<file path="config.mk">
export PLATFORM = asap7
export DESIGN_NAME = key_schedule
export DESIGN_NICKNAME = d
export VERILOG_FILES = /design/src/rtl/key_schedule_pkg.sv /design/src/rtl/key_store.sv /design/src/rtl/key_schedule.sv
export SDC_FILE = /design/constraint.sdc
export NUM_CORES = 2
export LEC_CHECK = 0
export ABC_AREA = 0
export BUFFER_PORTS_ARGS = -buffer_cell BUFx2_ASAP7_75t_R
export CAP_MARGIN = 0
export CELL_PAD_IN_SITES_DETAIL_PLACEMENT = 2
export CELL_PAD_IN_SITES_GLOBAL_PLACEMENT = 2
export CORE_MARGIN = 3
export CORE_UTILIZATION = 45
export CORNER = BC
export DETAILED_ROUTE_END_ITERATION = 7
export MAX_ROUTING_LAYER = M5
export PLACE_DENSITY = 0.95
export SLEW_MARGIN = 20
export SYNTH_ARGS = -nofsm -noshare
export SYNTH_HDL_FRONTEND = slang
export SYNTH_HIERARCHICAL = 1
export SYNTH_MINIMUM_KEEP_SIZE = 0
export SYNTH_SLANG_ARGS = --single-unit
</file>
<file path="constraint.sdc">
# times in ps, capacitances in fF
create_clock -name clk -period 440 [get_ports clk]
set_clock_uncertainty 10 [all_clocks]
set_input_delay 66 -clock clk [delete_from_list [all_inputs] [get_ports clk]]
set_output_delay 66 -clock clk [all_outputs]
set_load 1 [all_outputs]
</file>
<file path="src/rtl/key_schedule_pkg.sv">
// Shared AES key-schedule types: sequencer states, sizes, round-key type.
// Imported by key_schedule and key_store.
package key_schedule_pkg;

    localparam int AES_NR   = 10;
    localparam int AES_NK_W = 128;
    localparam int RK_DEPTH = AES_NR + 1;
    localparam int RK_AW    = 4;

    // Highest valid round-key index (key 10).
    localparam logic [RK_AW-1:0] RK_LAST = RK_AW'(RK_DEPTH - 1);

    typedef logic [AES_NK_W-1:0] rkey_t;

    typedef enum logic [1:0] {
        S_IDLE,
        S_REQ,
        S_WAIT,
        S_DONE
    } ks_state_t;

    function automatic logic addr_ok(input logic [RK_AW-1:0] a);
        return a <= RK_LAST;
    endfunction

endpackage

</file>
<file path="src/rtl/key_store.sv">
// 11 x 128 round-key register file: one write port, one registered read.
// Ports: clk, rst (async, low), we/waddr/wdata, rd_en/rd_ok/rd_addr,
//        rd_data/rd_valid (valid only when rd_ok and address in range).
module key_store
    import key_schedule_pkg::*;
(
    input  logic             clk,
    input  logic             rst,
    input  logic             we,
    input  logic [RK_AW-1:0] waddr,
    input  rkey_t            wdata,
    input  logic             rd_en,
    input  logic             rd_ok,
    input  logic [RK_AW-1:0] rd_addr,
    output rkey_t            rd_data,
    output logic             rd_valid
);

    // Storage is not reset; rd_ok (keys_ready) gates visibility.
    rkey_t mem [RK_DEPTH];

    logic rd_hit;

    assign rd_hit = rd_ok && addr_ok(rd_addr);

    always_ff @(posedge clk) begin
        if (we && addr_ok(waddr)) begin
            mem[waddr] <= wdata;
        end
    end

    // rd_data holds when no read is requested.
    always_ff @(posedge clk or negedge rst) begin
        if (!rst) begin
            rd_valid <= 1'b0;
            rd_data  <= '0;
        end else if (rd_en) begin
            if (rd_hit) begin
                rd_valid <= 1'b1;
                rd_data  <= mem[rd_addr];
            end else begin
                rd_valid <= 1'b0;
                rd_data  <= '0;
            end
        end else begin
            rd_valid <= 1'b0;
        end
    end

endmodule

</file>
<file path="src/rtl/key_schedule.sv">
// AES-128 key-schedule sequencer: drives key_expand once per round,
// stores keys 0..10 in key_store and serves them through a read port.
// Ports: clk, rst (async, low), start/key_in, busy/done/err/keys_ready,
//        rd_en/rd_addr -> rd_data/rd_valid,
//        ke_valid/ke_round/ke_key -> key_expand -> ke_out_valid/ke_key_out.
// Only NR=10 is meaningful; TIMEOUT bounds a WAIT (2..255 cycles).
module key_schedule
    import key_schedule_pkg::*;
#(
    parameter int NR      = AES_NR,
    parameter int TIMEOUT = 16
) (
    input  logic         clk,
    input  logic         rst,
    input  logic         start,
    input  logic [127:0] key_in,
    output logic         busy,
    output logic         done,
    output logic         err,
    output logic         keys_ready,
    input  logic         rd_en,
    input  logic [3:0]   rd_addr,
    output logic [127:0] rd_data,
    output logic         rd_valid,
    output logic         ke_valid,
    output logic [3:0]   ke_round,
    output logic [127:0] ke_key,
    input  logic         ke_out_valid,
    input  logic [127:0] ke_key_out
);

    localparam logic [3:0] RND_LAST = 4'(NR - 1);
    localparam logic [7:0] TMO_LAST = 8'(TIMEOUT - 1);

    ks_state_t state_q;
    ks_state_t state_d;

    rkey_t      key_reg;
    logic [3:0] round_q;
    logic [7:0] tmo_q;
    logic       busy_q;
    logic       done_q;
    logic       err_q;
    logic       ready_q;

    logic       st_load;
    logic       st_cap;
    logic       tmo_clr;
    logic       tmo_inc;
    logic       tmo_hit;
    logic       last_rnd;

    logic       st_we;
    logic [3:0] st_waddr;
    rkey_t      st_wdata;

    assign last_rnd = (round_q == RND_LAST);

    always_comb begin
        state_d = state_q;
        st_load = 1'b0;
        st_cap  = 1'b0;
        tmo_clr = 1'b0;
        tmo_inc = 1'b0;
        tmo_hit = 1'b0;
        unique case (state_q)
            S_IDLE: begin
                if (start) begin
                    st_load = 1'b1;
                    state_d = S_REQ;
                end
            end
            S_REQ: begin
                tmo_clr = 1'b1;
                state_d = S_WAIT;
            end
            S_WAIT: begin
                if (ke_out_valid) begin
                    st_cap  = 1'b1;
                    state_d = last_rnd ? S_DONE : S_REQ;
                end else if (tmo_q == TMO_LAST) begin
                    // TIMEOUT idle WAIT cycles have elapsed.
                    tmo_hit = 1'b1;
                    state_d = S_IDLE;
                end else begin
                    tmo_inc = 1'b1;
                end
            end
            S_DONE: begin
                state_d = S_IDLE;
            end
            default: begin
                state_d = S_IDLE;
            end
        endcase
    end

    always_ff @(posedge clk or negedge rst) begin
        if (!rst) begin
            state_q <= S_IDLE;
            key_reg <= '0;
            round_q <= '0;
            tmo_q   <= '0;
            busy_q  <= 1'b0;
            done_q  <= 1'b0;
            err_q   <= 1'b0;
            ready_q <= 1'b0;
        end else begin
            state_q <= state_d;
            done_q  <= st_cap && last_rnd;
            err_q   <= tmo_hit;
            if (st_load) begin
                key_reg <= key_in;
                round_q <= '0;
                ready_q <= 1'b0;
                busy_q  <= 1'b1;
            end
            if (tmo_clr) begin
                tmo_q <= '0;
            end else if (tmo_inc) begin
                tmo_q <= tmo_q + 8'd1;
            end
            if (st_cap) begin
                key_reg <= ke_key_out;
                if (!last_rnd) begin
                    round_q <= round_q + 4'd1;
                end
            end
            if (tmo_hit) begin
                busy_q <= 1'b0;
            end
            if (state_q == S_DONE) begin
                ready_q <= 1'b1;
                busy_q  <= 1'b0;
            end
        end
    end

    // Key 0 is the cipher key itself; key r+1 comes from round r.
    assign st_we    = st_load | st_cap;
    assign st_waddr = st_load ? 4'd0 : round_q + 4'd1;
    assign st_wdata = st_load ? key_in : ke_key_out;

    key_store u_store (
        .clk      (clk),
        .rst      (rst),
        .we       (st_we),
        .waddr    (st_waddr),
        .wdata    (st_wdata),
        .rd_en    (rd_en),
        .rd_ok    (ready_q),
        .rd_addr  (rd_addr),
        .rd_data  (rd_data),
        .rd_valid (rd_valid)
    );

    assign busy       = busy_q;
    assign done       = done_q;
    assign err        = err_q;
    assign keys_ready = ready_q;
    assign ke_valid   = (state_q == S_REQ);
    assign ke_round   = round_q;
    assign ke_key     = key_reg;

endmodule

</file>
==> results.md <==
* Run status: complete, but fails checks
* Violations in the final reports: slew limit
* Register bit count reported by yosys at 1683
* Residual DRC count at 0
* Number of antenna diodes at 0
* Worst max-slew margin expressed relative to the limit at -0.1258%
* Final GP Congestion at 0.5946
* Total gr overflow at 0
* Maximum clock insertion buffer count at 3
* Reported leakage power at 735.7 nW
* Unrepaired setup endpoints after global routing: false
* Synth top area cells: DFFHQNx1_ASAP7_75t_R, AO21x1_ASAP7_75t_R, NOR2x1_ASAP7_75t_R, DFFASRHQNx1_ASAP7_75t_R, AND2x2_ASAP7_75t_R
* Syn-to-layout area delta at 9.739%
* Number of top-level pins at 531
* Initial core utilization at around 45%
* Count of cells resized by post-cts repair at 0
* Hold Startpoint: key_in[1]
* TritonCTS clock tree: done
* Cell area after synthesis at ~1200 sq um
* Post-detailed-placement half-perimeter wirelength at between 20 and 25 mm
* Clock-pin slew reported for the worst setup and hold paths after clock tree synthesis at 24 ps
* Most common cell in the synthesized netlist: AO21x1_ASAP7_75t_R
* Die W at about 57 um
* Number of warning messages in the yosys log at 33
* Vias at between 80000 and 90000
* Number of hold-repair buffers added at the cts stage at ~570
* Skew-Pair Late Insertion Delay at between 80 and 90 ps
* Length of the first detailed-routing pass in iterations at 4
* I/O Buffers at 530
* Sinks on Clock Net at ~1700
* Fmax at 2408 MHz
* Top-area cell type share of the netlist area at roughly 36%
* Part of the cycle the worst path needs at between 90% and 100%
* Wire length of the first global-routing pass at 54.99 mm
* Predominant post-synthesis flop cell: DFFHQNx1_ASAP7_75t_R
* Cell type with the largest total area after synthesis: DFFHQNx1_ASAP7_75t_R
* Fraction of registers with async set or reset after synthesis at between 10% and 20%
* Transition time of the tightest slew-check pin at 320.4 ps
* Die footprint at roughly 3200 sq um
* Vias per std cell at just under 9
* Setup bufs post-CTS at 0
* Worst flop-to-flop path startpoint: state_q[1]
* Pwr Total at between 20 and 30 mW
* Sequential area share after synthesis at between 40% and 50%
* Number of nets still failing antenna checks after routing at 0
* Via count of the first global-routing pass at between 80000 and 90000
* Master cell of the clock root buffer: BUFx16f_ASAP7_75t_R
* Starting DRC count in detailed routing at 2127
* Worst supply voltage drop on vdd at 7.494 mV
* Largest net degree at the start of global routing at between 100 and 150
* Final Hold Viols at 0
* Post-Synthesis Mean Instance Area at approximately 0.14 sq um
* Vertical extent of the die at approximately 57 um
* Layout cell share with drive strength beyond 1 at between 30% and 40%
* Post-Place Cell Area at between 1000 and 1500 sq um
* Number of nets in the finished design at between 9000 and 10000
* Num CTS Buffers at 89
* Worst min path class: primary input to flop
* Routed wirelength normalized by instance count at roughly 4 um
* Required time at the worst-slack endpoint at 499 ps
* Number of distinct library cell variants in the gate-level netlist after synthesis at 43
* Count of max-cap constraint violations at 0
* Core Box Area at 2536 sq um
* Sequence of cells on the critical path: NAND3x2, BUFx3, AND3x1, NOR2x2, AND4x2, BUFx6f, NOR2x1, AO21x1
* Data arrival, critical path at approximately 470 ps
* Final routed wirelength across all metal layers at between 30 and 40 mm
* Critical path class: flop to flop
* Final design utilization at 49.78%
* Power per Cell Area at between 20000 and 25000 nW/um^2
* Post-route worst hold slack at just over 20 ps
* Maximum cell stage delay along the critical path at around 80 ps
* Kind of start point of the critical path: flop
* Crit path max-delay cell type: DFFASRHQNx1_ASAP7_75t_R
* Top cells by count, synth: AO21x1_ASAP7_75t_R, NOR2x1_ASAP7_75t_R, DFFHQNx1_ASAP7_75t_R
* Final period demand of the worst path at around 420 ps
* Final setup fails at 0
* H-Tree Level Count at 3
* Setup crit end kind: flop
* Number of instances in the synthesized netlist at roughly 8200
* Area of all placed cells without fillers at about 1300 sq um
* Cell row count at 186
* Fin. max-slew vios at 3
* Peak fanout along the critical path at 50
* Worst setup path startpoint: state_q[1]
* Total global routing track utilization at around 18%
* Accumulated negative setup slack at 0 ps
-- state kept, by name, indices dropped and copies added, names as in the netlist --
register	count
err	1
ke_key	128
done	1
tmo_q	8
ke_round	4
state_q	2
u_store/rd_data	128
u_store/mem	1408
keys_ready	1
busy	1
u_store/rd_valid	1
-- cell type report --
cell class,count,area (sq um)
Fill cell,15195,1273
Multi-Input combinational cell,5341,541.9
Sequential cell,1683,514.8
Timing Repair Buffer,1342,107.6
Clock buffer,135,47.11
Inverter,412,18.20
Tap cell,560,16.33
Tie cell,275,12.03
Clock inverter,33,4.272
-- final timing paths --
check | depth (start not counted) | end | slack (ps)
min in group asynchronous | 4 | u_store/rd_data[48] | 29
setup reg to reg | 8 | u_store/mem[0][109] | 25
hold / removal | 5 | ke_key[1] | 21
setup / recovery | 8 | u_store/mem[0][109] | 25
max in group asynchronous | 4 | ke_key[111] | 311
hold reg to reg | 1 | keys_ready | 34
-- placed cells by master (no fill, tap or decap), types with 3 or more instances in the layout --
master and instances:
AO21x1_ASAP7_75t_R 1526, NOR2x1_ASAP7_75t_R 1412, DFFHQNx1_ASAP7_75t_R 1408, BUFx2_ASAP7_75t_R 1101
AND2x2_ASAP7_75t_R 523, INVx1_ASAP7_75t_R 407, AO21x2_ASAP7_75t_R 401, DFFASRHQNx1_ASAP7_75t_R 275
TIEHIx1_ASAP7_75t_R 275, OR2x2_ASAP7_75t_R 259, BUFx3_ASAP7_75t_R 166, NAND2x1_ASAP7_75t_R 136
OA21x2_ASAP7_75t_R 131, AO221x1_ASAP7_75t_R 130, OAI21x1_ASAP7_75t_R 129, AOI22x1_ASAP7_75t_R 129
AO211x2_ASAP7_75t_R 128, OA211x2_ASAP7_75t_R 128, AOI211x1_ASAP7_75t_R 128, OA222x2_ASAP7_75t_R 128
BUFx24_ASAP7_75t_R 89, BUFx6f_ASAP7_75t_R 78, BUFx16f_ASAP7_75t_R 15, BUFx4f_ASAP7_75t_R 11
INVx5_ASAP7_75t_R 11, INVx3_ASAP7_75t_R 11, BUFx12_ASAP7_75t_R 10, OR3x1_ASAP7_75t_R 9
AND3x1_ASAP7_75t_R 7, AND5x2_ASAP7_75t_R 7, BUFx8_ASAP7_75t_R 6, INVx4_ASAP7_75t_R 5
AND4x2_ASAP7_75t_R 4, OR4x1_ASAP7_75t_R 3, CKINVDCx5p33_ASAP7_75t_R 3, INVx2_ASAP7_75t_R 3
-- per-layer routing --
layer	vias to the layer above	track usage (%)	wire, um	share of wire (%)
M7	-	-	0	0
M6	0	-	0	0
M5	0	2.593	1187	3.0
M4	707	3.164	3511	9.0
M3	5620	31.70	20810	53
M2	48907	28.92	13430	34
M1	29302	-	-	-
-- cell families after synthesis --
group | count (synthesis) | share of synthesized area, %
buffers and inverters | 1206 | 8.151
and+or+nand+nor | 2373 | 18.24
other | 2 | 0.007606
xor gates and xnor gates | 3 | 0.04183
DFF | 1683 | 44.76
AOI/OAI and AO/OA | 2965 | 28.80
-- power by group --
part           internal [mW]  leakage [nW]  total, mW  switching (mW)
combinational           4.78           460       9.22            4.44
clock                   3.23          50.7       5.50            2.27
sequential              9.38           225       11.0            1.65
total                   17.4           736       25.7            8.35
-- critical path: cells and delay by family (launching register included) --
family / cells / cell delay [ps]
AO/OA/AOI/OAI: 1 / 16
AND/OR/NAND/NOR: 5 / 162
buffers and inverters: 2 / 67
flip-flops: 1 / 78
-- per-stage QoR --
stage | setup slack (ps) | instances
floorplan | 154.1 | 8505
CTS | 61.39 | 9775
global route | 9.110 | 9781
global placement | 73.47 | 9042
detailed placement | 69.99 | 9042
finish | 24.74 | 9781
(Power assumes the default switching activity.)
